===== src/rtl/vm3_vic_pkg.sv =====
// Shared constants for the VM3 vectored interrupt controller: FSM encodings,
// pass vector and the vector-field formatting helper.
package vm3_vic_pkg;

    localparam logic [1:0] ST_IDLE = 2'd0;
    localparam logic [1:0] ST_SEL  = 2'd1;
    localparam logic [1:0] ST_ACK  = 2'd2;
    localparam logic [1:0] ST_WAIT = 2'd3;

    localparam logic [15:0] VIC_PASS_VEC = 16'o000274;

    // A source supplies an 8-bit field; the CPU sees it as a word-aligned vector.
    function automatic logic [15:0] vic_vector(input logic [7:0] f);
        return {7'o000, f, 1'b0};
    endfunction

endpackage


===== src/rtl/vm3_vic_prio.sv =====
// Fixed-priority encoder: reports the lowest set index of pend and whether any bit is set.
module vm3_vic_prio #(
    parameter int N  = 8,
    parameter int IW = (N > 1) ? $clog2(N) : 1
) (
    input  logic [N-1:0]  pend,
    output logic [IW-1:0] idx,
    output logic          valid
);

    always_comb begin
        idx   = '0;
        valid = |pend;
        // Scanning downwards lets the lowest set index win.
        for (int unsigned i = N; i > 0; i--) begin
            if (pend[i-1]) idx = IW'(i - 1);
        end
    end

endmodule


===== src/rtl/vm3_vic.sv =====
// VM3 vectored interrupt controller: masks level requests, serves the vector fetch
// for the highest-priority pending source and exposes mask/pending over Wishbone.
module vm3_vic
    import vm3_vic_pkg::*;
#(
    parameter int          N_IRQ     = 8,
    parameter logic [15:0] MASK_INIT = 16'hFFFF,
    parameter logic [15:0] PASS_VEC  = VIC_PASS_VEC
) (
    input  logic               vm_clk_p,
    input  logic               vm_init,
    input  logic [N_IRQ-1:0]   irq_req,
    input  logic [8*N_IRQ-1:0] irq_vec,
    output logic [N_IRQ-1:0]   irq_ack,
    output logic               vm_virq,
    input  logic               wbi_stb_i,
    output logic [15:0]        wbi_dat_o,
    output logic               wbi_ack_o,
    input  logic               wbs_adr_i,
    input  logic [15:0]        wbs_dat_i,
    output logic [15:0]        wbs_dat_o,
    input  logic               wbs_cyc_i,
    input  logic               wbs_stb_i,
    input  logic               wbs_we_i,
    output logic               wbs_ack_o
);

    localparam int IW = (N_IRQ > 1) ? $clog2(N_IRQ) : 1;

    logic [1:0]       state;
    logic [N_IRQ-1:0] mask;
    logic [N_IRQ-1:0] pend;
    logic [IW-1:0]    win_idx;
    logic             win_valid;
    logic [15:0]      sel_vec;
    logic [N_IRQ-1:0] sel_onehot;
    logic             rd_lock;
    logic             wr_lock;

    assign pend = irq_req & mask;

    vm3_vic_prio #(
        .N  (N_IRQ),
        .IW (IW)
    ) u_prio (
        .pend  (pend),
        .idx   (win_idx),
        .valid (win_valid)
    );

    always_comb begin
        sel_onehot = '0;
        sel_vec    = PASS_VEC;
        if (win_valid) begin
            sel_onehot[win_idx] = 1'b1;
            sel_vec             = vic_vector(irq_vec[{win_idx, 3'b000} +: 8]);
        end
    end

    always_ff @(posedge vm_clk_p or posedge vm_init) begin
        if (vm_init) begin
            state     <= ST_IDLE;
            wbi_ack_o <= 1'b0;
            wbi_dat_o <= '0;
            irq_ack   <= '0;
            vm_virq   <= 1'b0;
        end else begin
            wbi_ack_o <= 1'b0;
            irq_ack   <= '0;
            // The acked source needs a cycle to drop its level before we re-request.
            vm_virq   <= (state == ST_IDLE) && (|pend) && !(|irq_ack);
            case (state)
                ST_IDLE: if (wbi_stb_i) state <= ST_SEL;
                ST_SEL: begin
                    if (!wbi_stb_i) begin
                        state <= ST_IDLE;
                    end else begin
                        state     <= ST_ACK;
                        wbi_ack_o <= 1'b1;
                        wbi_dat_o <= sel_vec;
                        irq_ack   <= sel_onehot;
                    end
                end
                ST_ACK:  state <= ST_WAIT;
                ST_WAIT: if (!wbi_stb_i) state <= ST_IDLE;
                default: state <= ST_IDLE;
            endcase
        end
    end

    // Lock flags make a strobe held across several cycles produce a single ack.
    always_ff @(posedge vm_clk_p or posedge vm_init) begin
        if (vm_init) begin
            mask      <= MASK_INIT[N_IRQ-1:0];
            wbs_ack_o <= 1'b0;
            wbs_dat_o <= '0;
            rd_lock   <= 1'b0;
            wr_lock   <= 1'b0;
        end else begin
            wbs_ack_o <= 1'b0;
            if (!wbs_cyc_i) begin
                rd_lock <= 1'b0;
                wr_lock <= 1'b0;
            end else if (wbs_stb_i) begin
                if (wbs_we_i && !wr_lock) begin
                    wr_lock   <= 1'b1;
                    wbs_ack_o <= 1'b1;
                    if (!wbs_adr_i) mask <= wbs_dat_i[N_IRQ-1:0];
                end else if (!wbs_we_i && !rd_lock) begin
                    rd_lock   <= 1'b1;
                    wbs_ack_o <= 1'b1;
                    wbs_dat_o <= wbs_adr_i ? 16'(pend) : 16'(mask);
                end
            end
        end
    end

endmodule


===== config.mk =====
export PLATFORM = ihp-sg13g2
export DESIGN_NAME = vm3_vic
export DESIGN_NICKNAME = d
export VERILOG_FILES = /design/src/rtl/vm3_vic_pkg.sv /design/src/rtl/vm3_vic_prio.sv /design/src/rtl/vm3_vic.sv
export SDC_FILE = /design/constraint.sdc
export NUM_CORES = 1
export LEC_CHECK = 0
export ABC_CLOCK_PERIOD_IN_PS = 1210
export BUFFER_PORTS_ARGS = -buffer_cell sg13g2_buf_2
export CAP_MARGIN = 5
export CORE_MARGIN = 24
export CORE_UTILIZATION = 42
export CTS_CLUSTER_SIZE = 6
export DETAILED_ROUTE_END_ITERATION = 6
export PLACE_DENSITY = 0.77
export REMOVE_ABC_BUFFERS = 1
export SLEW_MARGIN = 15
export SYNTH_ARGS = -nofsm -noshare
export SYNTH_HDL_FRONTEND = slang
export SYNTH_SLANG_ARGS = --single-unit

===== constraint.sdc =====
create_clock -name vm_clk_p -period 1.21 [get_ports vm_clk_p]
set_clock_uncertainty 0.1 [all_clocks]
set_input_delay 0.0605 -clock vm_clk_p [delete_from_list [all_inputs] [get_ports vm_clk_p]]
set_output_delay 0.0605 -clock vm_clk_p [all_outputs]
set_load 0.01 [all_outputs]

; ---- Word-level counts from Yosys, hierarchy flattened
; Cells that the tools add are included.
[classes]
n_lt_le_gt_ge = 2
n_eq_ne = 9
n_reduce_logical = 18
shifts = 1
bitwise = 3
mux = 32
[ops]
columns = operator, n
row1 = $shiftx A64 B7 Y8, 1
row2 = $mux W8, 4
row3 = $mux W3, 8
row4 = $reduce_or A8 Y1, 2
row5 = $mux W1, 14
row6 = $mux W9, 1
row7 = $and A8 B8 Y8, 1
row8 = $pmux W2 S4, 1
row9 = $reduce_and A4 Y1, 2
row10 = $mux W2, 3
row11 = $ne A2 B1 Y1 const B, 3
row12 = $ne A2 B2 Y1 const B, 3
row13 = $reduce_and A2 Y1, 3
row14 = $logic_and A1 B1 Y1, 5
row15 = $eq A2 B2 Y1 const B, 2
row16 = $logic_not A1 Y1, 4
row17 = $lt A3 B4 Y1 const B, 1
row18 = $demux W1 S3, 1
row19 = $ge A3 B1 Y1 const B, 1
row20 = $reduce_and A3 Y1, 1
row21 = $eq A2 B1 Y1 const B, 1
row22 = $logic_not A2 Y1, 1
row23 = $not A1 Y1, 2
[totals]
in_bits = 95
regBits = 55
elab_cells = 75
out_inout_bits = 43

; ---- Depth between registers and ports, before layout
; Gate-level depths: netlist of run 1.
[logic_depth]
word_depth = 16
ltp_mapped = 8
mapped_depth_nobuf = 6

; ---- Cells and area by module
; A second synthesis of run 1 with hierarchy kept.
[hier_totals]
cells_unflattened = 278
hier_area_um2 = 4466.8
[by_module_without_submodules]
columns = module, area_per_inst_um2, seq_area_each_um2, instances, cells_per_inst
row1 = vm3_vic, 4312.6, 1910.6, 1, 262
row2 = vm3_vic_prio, 154.2, 0.0, 1, 16

; ---- Least setup slack after synthesis of run 1
; Ideal clock, no wire load.
[synth_path]
path_type = reg2reg
start = register mask[7]
end = register wbi_dat_o[2]
required_time_ns = 0.985
n_path_buf = 1
stages_incl_launch_ff = 8
arrival_ns = 0.968
path_slack_ns = 0.017
path_cell_list = dfrbpq_1 -> nand2b_2 -> nand4_1 -> o21ai_1 -> buf_4 -> and2_1 -> nor4_2 -> nor3_2
[synth_between]
elab_chain_cells = 11
elab_cells_between_ends = 12
classes_between = shift: 1 / mux: 9 / bitwise: 1 / reduce/logical: 1
[synth_rtl]
columns = element, line
row1 = "start, declared", vm3_vic.sv:31  ; logic [N_IRQ-1:0] mask;
row2 = "start signal, assigned", vm3_vic.sv:94  ; mask <= MASK_INIT[N_IRQ-1:0];
row3 = "start signal, assigned", vm3_vic.sv:108  ; if (!wbs_adr_i) mask <= wbs_dat_i[N_IRQ-1:0];
row4 = $and A8 B8 Y8 *, vm3_vic.sv:40  ; assign pend = irq_req & mask;
row5 = $mux W3 (8 in a row), vm3_vic_prio.sv:16  ; if (pend[i-1]) idx = IW'(i - 1);
row6 = $shiftx A64 B7 Y8, vm3_vic.sv:56  ; sel_vec = vic_vector(irq_vec[{win_idx, 3'b000} +: 8]);
row7 = $mux W9 *, vm3_vic.sv:54  ; if (win_valid) begin
row8 = "end signal, assigned", vm3_vic.sv:80  ; wbi_dat_o <= sel_vec;
row9 = "end, declared", vm3_vic.sv:17  ; output logic [15:0] wbi_dat_o,
; Every way passes the cells marked *; elsewhere a longest branch is shown, timed or not.
; A chain may end at the register's enable or synchronous reset.

; ---- Worst setup path after layout of run 1
; Ends and elaborated chain as after synthesis.

==> results by group, run 1 <==
Die
  • Tap cell count: 0
  • Site Rows: 25
  • Width of the die: ~150 um
  • Chip height: roughly 150 um
  • Die area: 21780 um^2
  • I/O pin cnt: 138
  • Core footprint: 9390 um^2
  • Initial Utilization: 44.35%

Synthesis
  • Fraction of synthesized area in multiplexers: 0%
  • Post-Synthesis Mean Instance Area: about 15 um^2
  • Top cell type's share of synthesized area: a little under half
  • XOR/XNOR share of the synthesized area: 0%
  • Compound-cell area share of the yosys netlist: roughly a quarter
  • Fraction of the yosys area taken by sequential cells: a little under half
  • Simple-Gate Fraction of Synth Area: a little over a fifth
  • Flop and latch count out of synthesis: 39
  • Most common cell in the netlist: sg13g2_dfrbpq_1
  • Ys flop type: sg13g2_dfrbpq_1
  • Combined area of all synthesized cells: between 4000 and 5000 um^2
  • Post-synth top area cell: sg13g2_dfrbpq_1
  • Top cells by area in the synthesized netlist: sg13g2_dfrbpq_1 46%, sg13g2_o21ai_1 7.8%, sg13g2_a21oi_1 5.7%
  • Syn. warnings: 1
  • Cell count after synthesis: approximately 280
  • Netlist cell types: 30
  • Largest family of logic cells by synthesized area: compound AO/OA/AOI/OAI gates
  • Most frequent cells after synthesis: 39 x sg13g2_dfrbpq_1, 36 x sg13g2_o21ai_1, 26 x sg13g2_a21oi_1, 24 x sg13g2_buf_1, 22 x sg13g2_inv_1

Routing
  • Post-detailed-route wirelength per cell: between 20 and 30 um
  • Iteration-0 DRC Markers: about 230
  • Detailed-route via count: 2682
  • Final ANT Viol Nets: 0
  • DRT Pass-1 Iters: 4
  • Sum of routed wire length over all layers: 12810 um
  • Via count normalized by instance count: 5.553
  • # DRC: 0

Timing
  • Setup violators final: 12
  • Slack of the critical path: -64.46 ps
  • Final Hold Viols: 0
  • Setup repair after global routing missed its margin: true
  • Final hold slack: between 15 and 20 ps
  • Max-fanout violation count: 0
  • Max Clk Rate: between 0.7 and 0.8 GHz
  • Remaining max-slew budget at the tightest pin: approximately nine tenths
  • Post-route minimum period: roughly 1300 ps
  • Post-Route Setup TNS: -462.6 ps
  • Period utilization: 105.3%
  • Worst Tran Pin Value: between 200 and 250 ps
  • Pins over their slew limit: 0

Global route
  • Pin count of the biggest net entering global routing: 9
  • First-pass GRT wire length: 18820 um
  • Number of global-route vias before repair: about 2.8k
  • Antenna violations before repair: 0
  • Total routing usage reported by global routing: approximately 7.9%
  • Total grt overflow: 0

Setup path
  • Worst R2R Path Depth: 8
  • Crit end category: register
  • Type of origin of the critical path: register
  • CP Data Arrival Time: roughly 1300 ps
  • Critical path required time: about 1200 ps
  • Setup CP Type: reg2reg
  • Critical-path maximum fanout: 8

Run status
  • Failing checks: negative setup slack
  • Outcome: complete, but fails checks

Pwr
  • Static Leakage: about 240 nW
  • Largest vdd supply drop: between 5000 and 6000 uV
  • Power density normalized to cell area: slightly below 700 nW/um^2

CTS
  • Maximum buffer depth of the clock tree: 2
  • Register clock-pin slew on the reported worst setup and hold paths: 40 ps
  • Sink count of the clock tree: 39
  • # H-tree levels: 3
  • TritonCTS Buffers: 9
  • TritonCTS clock tree: done
  • Clock Tree Root: sg13g2_buf_4
  • Clk Latency, worst-skew pair: about 220 ps

Place
  • RePlAce Congestion: just under 0.6
  • Count of buffers inserted at the top-level ports: around 110
  • Detail Placement HPWL: 10220 um
  • Post-DP Area: between 5000 and 6000 um^2

Cells and area
  • Layout-stage area growth over the synthesis result: 52.51%
  • Fill count: ~480
  • Final cell area excluding filler cells: between 6000 and 7000 um^2
  • Proportion of layout cells with a drive suffix above 1: between 30% and 40%
  • Net total in the final layout: roughly 580
  • Inserted Diodes: 0

Worst hold path
  • Cell depth of the worst min-delay path: 3
  • Type of the most critical hold path: in2reg

Run
  • Max-capacitance violation count: 0
-- what timing repair did --
item                                    CTS  global route
gates resized for setup                   5            24
endpoints found under the hold margin    24             4
pin swaps                                16            26
setup buffers                             6             3
hold buffers                             24             3
endpoints found under the setup margin    9            22
-- metrics by stage --
step / setup slack, ps / std cells / power, mW / utilization, %
final: -64.46 / 483 / 4.378 / 67.63
after global placement: -39.62 / 437 / 3.618 / 59.32
after floorplan: -366.6 / 267 / 2.966 / -
after CTS: -48.05 / 477 / 4.279 / 65.58
after global routing: -139.3 / 483 / 4.624 / 67.63
after detailed placement: -55.53 / 437 / 3.657 / 59.32
-- metal layers --
layer	routed length, um	track usage [%]	part of all wire, %
Metal2	6533	19.81	51
Metal3	5745	12.62	45
Metal4	534	0	4.2
Metal5	0	0	0
-- kinds of logic after synthesis --
group | after synthesis
flip-flops | 39
AND/OR/NAND/NOR | 94
buffers and inverters | 53
other | 1
AO/OA/AOI/OAI | 96
-- worst max-delay path, stage by stage, from the launching register on --
cell	delay (ps)
sg13g2_dfrbpq_1	180
sg13g2_nand2b_2	110
sg13g2_buf_1	70
sg13g2_o21ai_1	100
sg13g2_a22oi_1	120
sg13g2_buf_8	110
sg13g2_nand3b_1	140
sg13g2_nor4_2	160
sg13g2_nor3_2	60
-- placed cells by master, fill, tap and decap left out, drive strengths merged --
master and n:
a21o 15, a21oi 26, a221oi 9, a22oi 10, and2 4, and3 2
and4 2, buf 188, dfrbpq 39, dlygate4sd3 27, inv 23, nand2 12
nand2b 11, nand3 11, nand3b 1, nand4 1, nor2 17, nor2b 14
nor3 13, nor4 3, o21ai 36, or2 2, or3 1, tielo 16
-- final timing paths --
kind,startpoint,to,slack (ps)
max,mask[7],wbi_dat_o[2],-60
min,irq_vec[8],wbi_dat_o[1],20
max reg2reg,mask[7],wbi_dat_o[2],-60
min reg2reg,wbi_dat_o[8],wbi_dat_o[8],190
max in group asynchronous,vm_init,irq_ack[7],600
min in group asynchronous,vm_init,mask[1],70
-- area by class of cell --
type	instances	area [um^2]	share of cell area [%]
flip-flops and latches	39	1912	30.11
repair buffers	206	2125	33.46
clock inverters	1	5.443	0.08571
clock buffers	9	130.6	2.057
tie cells	16	116.1	1.829
inverters	22	119.8	1.886
multi-input cells	190	1941	30.57
-- sequential cells by signal, summed over array words and instances (netlist names) --
signal	count
vm_virq	1
irq_ack	8
state	2
wbs_ack_o	1
rd_lock	1
wbs_dat_o	8
wbi_ack_o	1
wbi_dat_o	8
wr_lock	1
mask	8
-- power by group --
part / switching (mW) / internal, mW
Combinational: 0.751 / 0.791
Sequential: 0.103 / 2.18
Clock: 0.280 / 0.275
No activity file was read; power rests on OpenSTA's default activity.
==> inputs of run 2 (changes only) <==
Settings changed: CORE_UTILIZATION 42 to 43, CTS_BUF_LIST set to sg13g2_buf_2, PLACE_DENSITY 0.77 to 0.79.
==> results by group, run 2 (synthesis results as in run 1) <==
Setup path
  • Crit end category: register (unchanged)
  • Crit-path slowest cell: sg13g2_dfrbpq_1 (unchanged)
  • Worst stage delay on the critical path: 200 ps (was 180 ps)
  • Type of origin of the critical path: register (unchanged)
  • CP Data Arrival Time: 1340 ps (was 1280 ps)
  • Critical path required time: 1240 ps (was 1210 ps)
  • Critical-path maximum fanout: 8 (unchanged)
  • Critical-path cell list: nand2b_1, buf_1, nand4_1, o21ai_1, buf_4, a21o_1, o21ai_1, o21ai_1 (was nand2b_2, buf_1, o21ai_1, a22oi_1, buf_8, nand3b_1, nor4_2, nor3_2)
  • Setup CP Type: reg2reg (unchanged)
  • Cell occurring most often along the worst timing path: sg13g2_o21ai_1

Timing
  • Slack of the critical path: -100.2 ps (was -64.46 ps)
  • Worst Tran Pin Value: 240.3 ps (was 213.7 ps)
  • Pins over their slew limit: 0 (unchanged)
  • Final Hold Viols: 0 (unchanged)
  • Setup repair after global routing missed its margin: true (unchanged)
  • Post-route minimum period: 1310 ps (was 1274 ps)
  • Remaining max-slew budget at the tightest pin: 90.42% (was 91.48%)
  • Max Clk Rate: 0.7632 GHz (was 0.7846 GHz)
  • Final hold slack: 11.16 ps (was 17.38 ps)
  • Setup violators final: 11 (was 12)
  • Max-fanout violation count: 0 (unchanged)
  • Period utilization: 108.3% (was 105.3%)

CTS
  • Clock Tree Root: sg13g2_buf_2 (was sg13g2_buf_4)
  • TritonCTS Buffers: 9 (unchanged)
  • TritonCTS clock tree: done (unchanged)
  • Clk Latency, worst-skew pair: 260 ps (was 220 ps)
  • Register clock-pin slew on the reported worst setup and hold paths: 60 ps (was 40 ps)
  • # H-tree levels: 3 (unchanged)
  • Maximum buffer depth of the clock tree: 2 (unchanged)
  • Sink count of the clock tree: 39 (unchanged)

Global route
  • Antenna violations before repair: 0 (unchanged)
  • Pin count of the biggest net entering global routing: 9 (unchanged)
  • Total grt overflow: 0 (unchanged)
  • Total routing usage reported by global routing: 8.279% (was 7.907%)
  • Number of global-route vias before repair: 2827 (was 2795)
  • First-pass GRT wire length: 19590 um (was 18820 um)

Die
  • Chip height: 146.4 um (was 147.6 um)
  • Width of the die: 146.4 um (was 147.6 um)
  • Initial Utilization: 44.78% (was 44.35%)
  • Die area: 21430 um^2 (was 21780 um^2)
  • Core footprint: 9299 um^2 (was 9390 um^2)
  • I/O pin cnt: 138 (unchanged)
  • Tap cell count: 0 (unchanged)
  • Site Rows: 25 (unchanged)

Place
  • Count of buffers inserted at the top-level ports: 113 (unchanged)
  • Post-placement setup slack: -85.12 ps (was -55.53 ps)
  • Inst Count DP: 431 (was 437)
  • Detail Placement HPWL: 10350 um (was 10220 um)
  • RePlAce Congestion: 0.6163 (was 0.5903)

Routing
  • Via count normalized by instance count: 5.469 (was 5.553)
  • Metal3 wirelength from detailed routing: 5768 um (was 5745 um)
  • Sum of routed wire length over all layers: 13100 um (was 12810 um)
  • Detailed-route via count: 2680 (was 2682)
  • Detailed-routing wirelength on Metal2: 6611 um (was 6533 um)
  • Final ANT Viol Nets: 0 (unchanged)
  • DRT Pass-1 Iters: 4 (unchanged)
  • Wire length on Metal4: 724 um (was 534 um)
  • Iteration-0 DRC Markers: 188 (was 227)
  • Post-detailed-route wirelength per cell: 26.74 um (was 26.53 um)
  • # DRC: 0 (unchanged)

Cells and area
  • Flip-flop and latch area: 1911 um^2 (was 1912 um^2)
  • Fill count: 466 (was 481)
  • Util after Layout: 67.96% (was 67.63%)
  • Commonest cells after routing, fill and taps aside: 137 x sg13g2_buf_2, 43 x sg13g2_buf_1, 39 x sg13g2_dfrbpq_1, 36 x sg13g2_o21ai_1, 35 x sg13g2_dlygate4sd3_1 (was 128 x sg13g2_buf_2, 40 x sg13g2_buf_1, 38 x sg13g2_dfrbpq_1, 36 x sg13g2_o21ai_1, 27 x sg13g2_dlygate4sd3_1)
  • Multi-input gate area in the final layout: 1903 um^2 (was 1941 um^2)
  • Layout-stage area growth over the synthesis result: 51.76% (was 52.51%)
  • Net total in the final layout: 586 (was 579)
  • Proportion of layout cells with a drive suffix above 1: 32.24% (was 35.82%)
  • Most common cell after layout, fill and taps aside: sg13g2_buf_2 (unchanged)
  • Inserted Diodes: 0 (unchanged)
  • Post-route non-filler standard cell count: 490 (was 483)

Pwr
  • Static Leakage: 233.6 nW (was 237.1 nW)
  • Total Power: 4.190 mW (was 4.378 mW)
  • Largest vdd supply drop: 6960 uV (was 5042 uV)
  • Power density normalized to cell area: 663.0 nW/um^2 (was 689.3 nW/um^2)

Run
  • Max-capacitance violation count: 0 (unchanged)

Worst hold path
  • Type of the most critical hold path: in2reg (unchanged)

Run status
  • Failing checks: negative setup slack (unchanged)
  • Outcome: complete, but fails checks (unchanged)
## run 2: stage by stage
step | instance area, um^2 | setup TNS [ps]
floorplan | 4015 | -3313
global placement | 5505 | -96.51
detailed placement | 5505 | -438.6
CTS | 6216 | -471.3
global route | 6320 | -1685
finish | 6320 | -748.3
## run 2: path summary, 6_finish.rpt
check	start	to	slack, ps	depth (start not counted)
max in group asynchronous	vm_init	wbi_dat_o[2]	310	4
max	mask[6]	wbi_dat_o[3]	-100	8
max reg2reg	mask[6]	wbi_dat_o[3]	-100	8
min in group asynchronous	vm_init	irq_ack[1]	390	3
min	irq_vec[34]	wbi_dat_o[3]	10	5
min reg2reg	wbi_dat_o[8]	wbi_dat_o[8]	200	2
## run 2: per-layer routing
layer   GRT usage (%)  share of wire [%]
Metal2          20.75                 50
Metal3          13.12                 44
Metal4         0.1278                5.5
Metal5              0                  0
## run 2: worst max-delay path: cells and delay by family (launching register included)
family | cells | cell delay, ps
flops | 1 | 200
simple gates | 2 | 240
buf+inv | 2 | 240
compound gates | 4 | 420
## run 2: power by group
part | internal [mW] | switching [mW]
sequential | 2.17 | 0.106
combinational | 0.756 | 0.738
clock | 0.149 | 0.274
## run 2: area by class of cell
class	count	share of cell area [%]
Clock buffer	9	1.292
Clock inverter	1	0.08613
Inverter	22	1.895
Multi-Input combinational cell	190	30.12
Sequential cell	39	30.23
Tie cell	16	1.837
Timing Repair Buffer	213	34.54
## run 2: what timing repair did
item                                    in CTS  in global routing
pin swaps                                   13                 19
gates resized for setup                      4                 12
hold endpoints to repair                    29                  1
endpoints found under the setup margin      11                 14
hold buffers                                34                  1
setup buffers                                8                  6
==> inputs of run 3 (changes only) <==
Settings changed: CORE_ASPECT_RATIO set to 0.75, RECOVER_POWER set to 100.
==> results by group, run 3 (synthesis results as in run 1) <==
Run status
  • Outcome: complete, but fails checks (unchanged)
  • Failing checks: negative setup slack (unchanged)

CTS
  • Register clock-pin slew on the reported worst setup and hold paths: 60 ps (about the same)
  • TritonCTS clock tree: done (unchanged)
  • Maximum buffer depth of the clock tree: 2 (unchanged)
  • # H-tree levels: 3 (unchanged)
  • Clock Tree Root: sg13g2_buf_2 (unchanged)
  • Clk Latency, worst-skew pair: 260 ps (about the same)
  • TritonCTS Buffers: 9 (unchanged)
  • Sink count of the clock tree: 39 (unchanged)

Die
  • Die area: 21530 um^2 (was 21430 um^2)
  • Width of the die: 161.6 um (was 146.4 um)
  • Core footprint: 8992 um^2 (was 9299 um^2)
  • Chip height: 133.2 um (was 146.4 um)
  • I/O pin cnt: 138 (unchanged)
  • Site Rows: 21 (was 25)
  • Initial Utilization: 46.31% (was 44.78%)
  • Tap cell count: 0 (unchanged)

Timing
  • Setup repair after global routing missed its margin: true (unchanged)
  • Post-Route Setup TNS: -588.9 ps (was -748.3 ps)
  • Remaining max-slew budget at the tightest pin: 90.77% (was 90.42%)
  • Slack of the critical path: -74.19 ps (was -100.2 ps)
  • Max-fanout violation count: 0 (unchanged)
  • Max Clk Rate: 0.7787 GHz (was 0.7632 GHz)
  • Final Hold Viols: 0 (unchanged)
  • Pins over their slew limit: 0 (unchanged)
  • Period utilization: 106.1% (was 108.3%)
  • Setup violators final: 13 (was 11)
  • Worst Tran Pin Value: 231.4 ps (was 240.3 ps)
  • Post-route minimum period: 1284 ps (was 1310 ps)

Setup path
  • Reg-to-reg endpoint: wbi_dat_o[5] (was wbi_dat_o[3])
  • Setup CP Type: in2reg (was reg2reg)
  • Type of origin of the critical path: input pin (was register)
  • Critical path required time: 1240 ps (about the same)
  • Worst R2R Path Depth: 8 (unchanged)
  • Setup slack of the most critical reg-to-reg path: -60 ps (was -100 ps)
  • Critical-path maximum fanout: 6 (was 8)
  • Reg-to-reg critical path startpoint: mask[7] (was mask[6])
  • CP Data Arrival Time: 1310 ps (was 1340 ps)
  • Crit end category: register (unchanged)

Cells and area
  • Commonest cells after routing, fill and taps aside: 103 x sg13g2_buf_2, 79 x sg13g2_buf_1, 38 x sg13g2_dfrbpq_1, 36 x sg13g2_o21ai_1, 36 x sg13g2_dlygate4sd3_1 (was 137 x sg13g2_buf_2, 43 x sg13g2_buf_1, 39 x sg13g2_dfrbpq_1, 36 x sg13g2_o21ai_1, 35 x sg13g2_dlygate4sd3_1)
  • Net total in the final layout: 590 (was 586)
  • Proportion of layout cells with a drive suffix above 1: 26.32% (was 32.24%)
  • Util after Layout: 70.38% (was 67.96%)
  • Most common cell after layout, fill and taps aside: sg13g2_buf_2 (unchanged)
  • Flip-flop and latch area: 1912 um^2 (was 1911 um^2)
  • Fill count: 422 (was 466)
  • Multi-input gate area in the final layout: 1918 um^2 (was 1903 um^2)
  • Layout-stage area growth over the synthesis result: 51.98% (was 51.76%)
  • Final cell area excluding filler cells: 6329 um^2 (was 6320 um^2)
  • Inserted Diodes: 0 (unchanged)

Global route
  • Total grt overflow: 0 (unchanged)
  • Pin count of the biggest net entering global routing: 9 (unchanged)
  • Total routing usage reported by global routing: 7.889% (was 8.279%)
  • Number of global-route vias before repair: 2743 (was 2827)
  • First-pass GRT wire length: 18810 um (was 19590 um)
  • Antenna violations before repair: 0 (unchanged)

Pwr
  • Total Power: 4.178 mW (was 4.190 mW)
  • Power density normalized to cell area: 660.1 nW/um^2 (was 663.0 nW/um^2)
  • Largest vdd supply drop: 8633 uV (was 6960 uV)
  • Static Leakage: 215.7 nW (was 233.6 nW)

Routing
  • Final ANT Viol Nets: 0 (unchanged)
  • DRT Pass-1 Iters: 4 (unchanged)
  • Via count normalized by instance count: 5.488 (was 5.469)
  • # DRC: 0 (unchanged)
  • Iteration-0 DRC Markers: 134 (was 188)
  • Detailed-route via count: 2711 (was 2680)
  • Sum of routed wire length over all layers: 13060 um (was 13100 um)
  • Post-detailed-route wirelength per cell: 26.43 um (was 26.74 um)

Worst hold path
  • Cell depth of the worst min-delay path: 5 (unchanged)
  • Hold Path Origin: irq_vec[35] (was irq_vec[34])
  • Type of the most critical hold path: in2reg (unchanged)
  • Endpoint, Worst Hold: wbi_dat_o[4] (was wbi_dat_o[3])

Place
  • Count of buffers inserted at the top-level ports: 113 (unchanged)
  • Post-DP Area: 5527 um^2 (was 5505 um^2)
  • Detail Placement HPWL: 10190 um (was 10350 um)
  • RePlAce Congestion: 0.5480 (was 0.6163)

Run
  • Max-capacitance violation count: 0 (unchanged)
[run 3: cell types whose count changed in the layout (fill, tap and decap cells not counted), moves of 2 or more]
cell / before / now
sg13g2_a21oi_2: 0 / 2
sg13g2_nand2b_2: 7 / 5
sg13g2_nand2b_1: 4 / 6
sg13g2_and2_2: 0 / 2
sg13g2_and2_1: 4 / 2
sg13g2_buf_2: 137 / 103
sg13g2_a21oi_1: 26 / 24
sg13g2_buf_1: 43 / 79
[run 3: critical path: stages]
cell and delay (ps):
sg13g2_buf_2 50, sg13g2_dlygate4sd3_1 390, sg13g2_nand2b_2 90, sg13g2_and3_1 90, sg13g2_a22oi_1 200, sg13g2_buf_2 170
sg13g2_o21ai_1 60, sg13g2_a221oi_1 110, sg13g2_o21ai_1 90
[run 3: worst max-delay path by stage]
stage	startpoint	endpoint
global placement	mask[7]	wbi_dat_o[7]
finish	irq_req[0]	wbi_dat_o[7]
CTS	mask[5]	wbi_dat_o[5]
floorplan	mask[2]	wbi_dat_o[1]
detailed placement	mask[6]	wbi_dat_o[5]
global route	mask[7]	wbi_dat_o[5]
[run 3: metal layers]
layer / GRT usage, % / share of wire [%] / wire, um
Metal5: 0 / 0 / 0
Metal4: 0.1266 / 3.5 / 453
Metal3: 12.24 / 41 / 5357
Metal2: 20.11 / 55 / 7245
[run 3: final cells by class]
type | count | share of cell area, %
Clock buffer | 9 | 1.290
Clock inverter | 1 | 0.08601
Inverter | 22 | 1.892
Multi-Input combinational cell | 190 | 30.30
Sequential cell | 39 | 30.22
Tie cell | 16 | 1.835
Timing Repair Buffer | 217 | 34.38
[run 3: power breakdown]
part / switching, mW / internal, mW
Combinational: 0.763 / 0.720
Sequential: 0.0971 / 2.17
Clock: 0.281 / 0.149
[run 3: metrics by stage]
step	std cells	hold WS, ps	setup slack, ps
finish	494	21.23	-74.19
floorplan	267	32.66	-366.6
detailed placement	435	96.17	-112.9
CTS	489	4.955	-37.56
global placement	435	95.05	-38.30
global route	494	1.943	-164.7
[run 3: repair_timing]
action / 4_1_cts / 5_1_grt
endpoints found under the setup margin: 8 / 15
pin swaps: 18 / 22
gates resized for setup: 7 / 14
hold endpoints to repair: 29 / 1
setup buffers: 9 / 4
hold buffers: 35 / 1
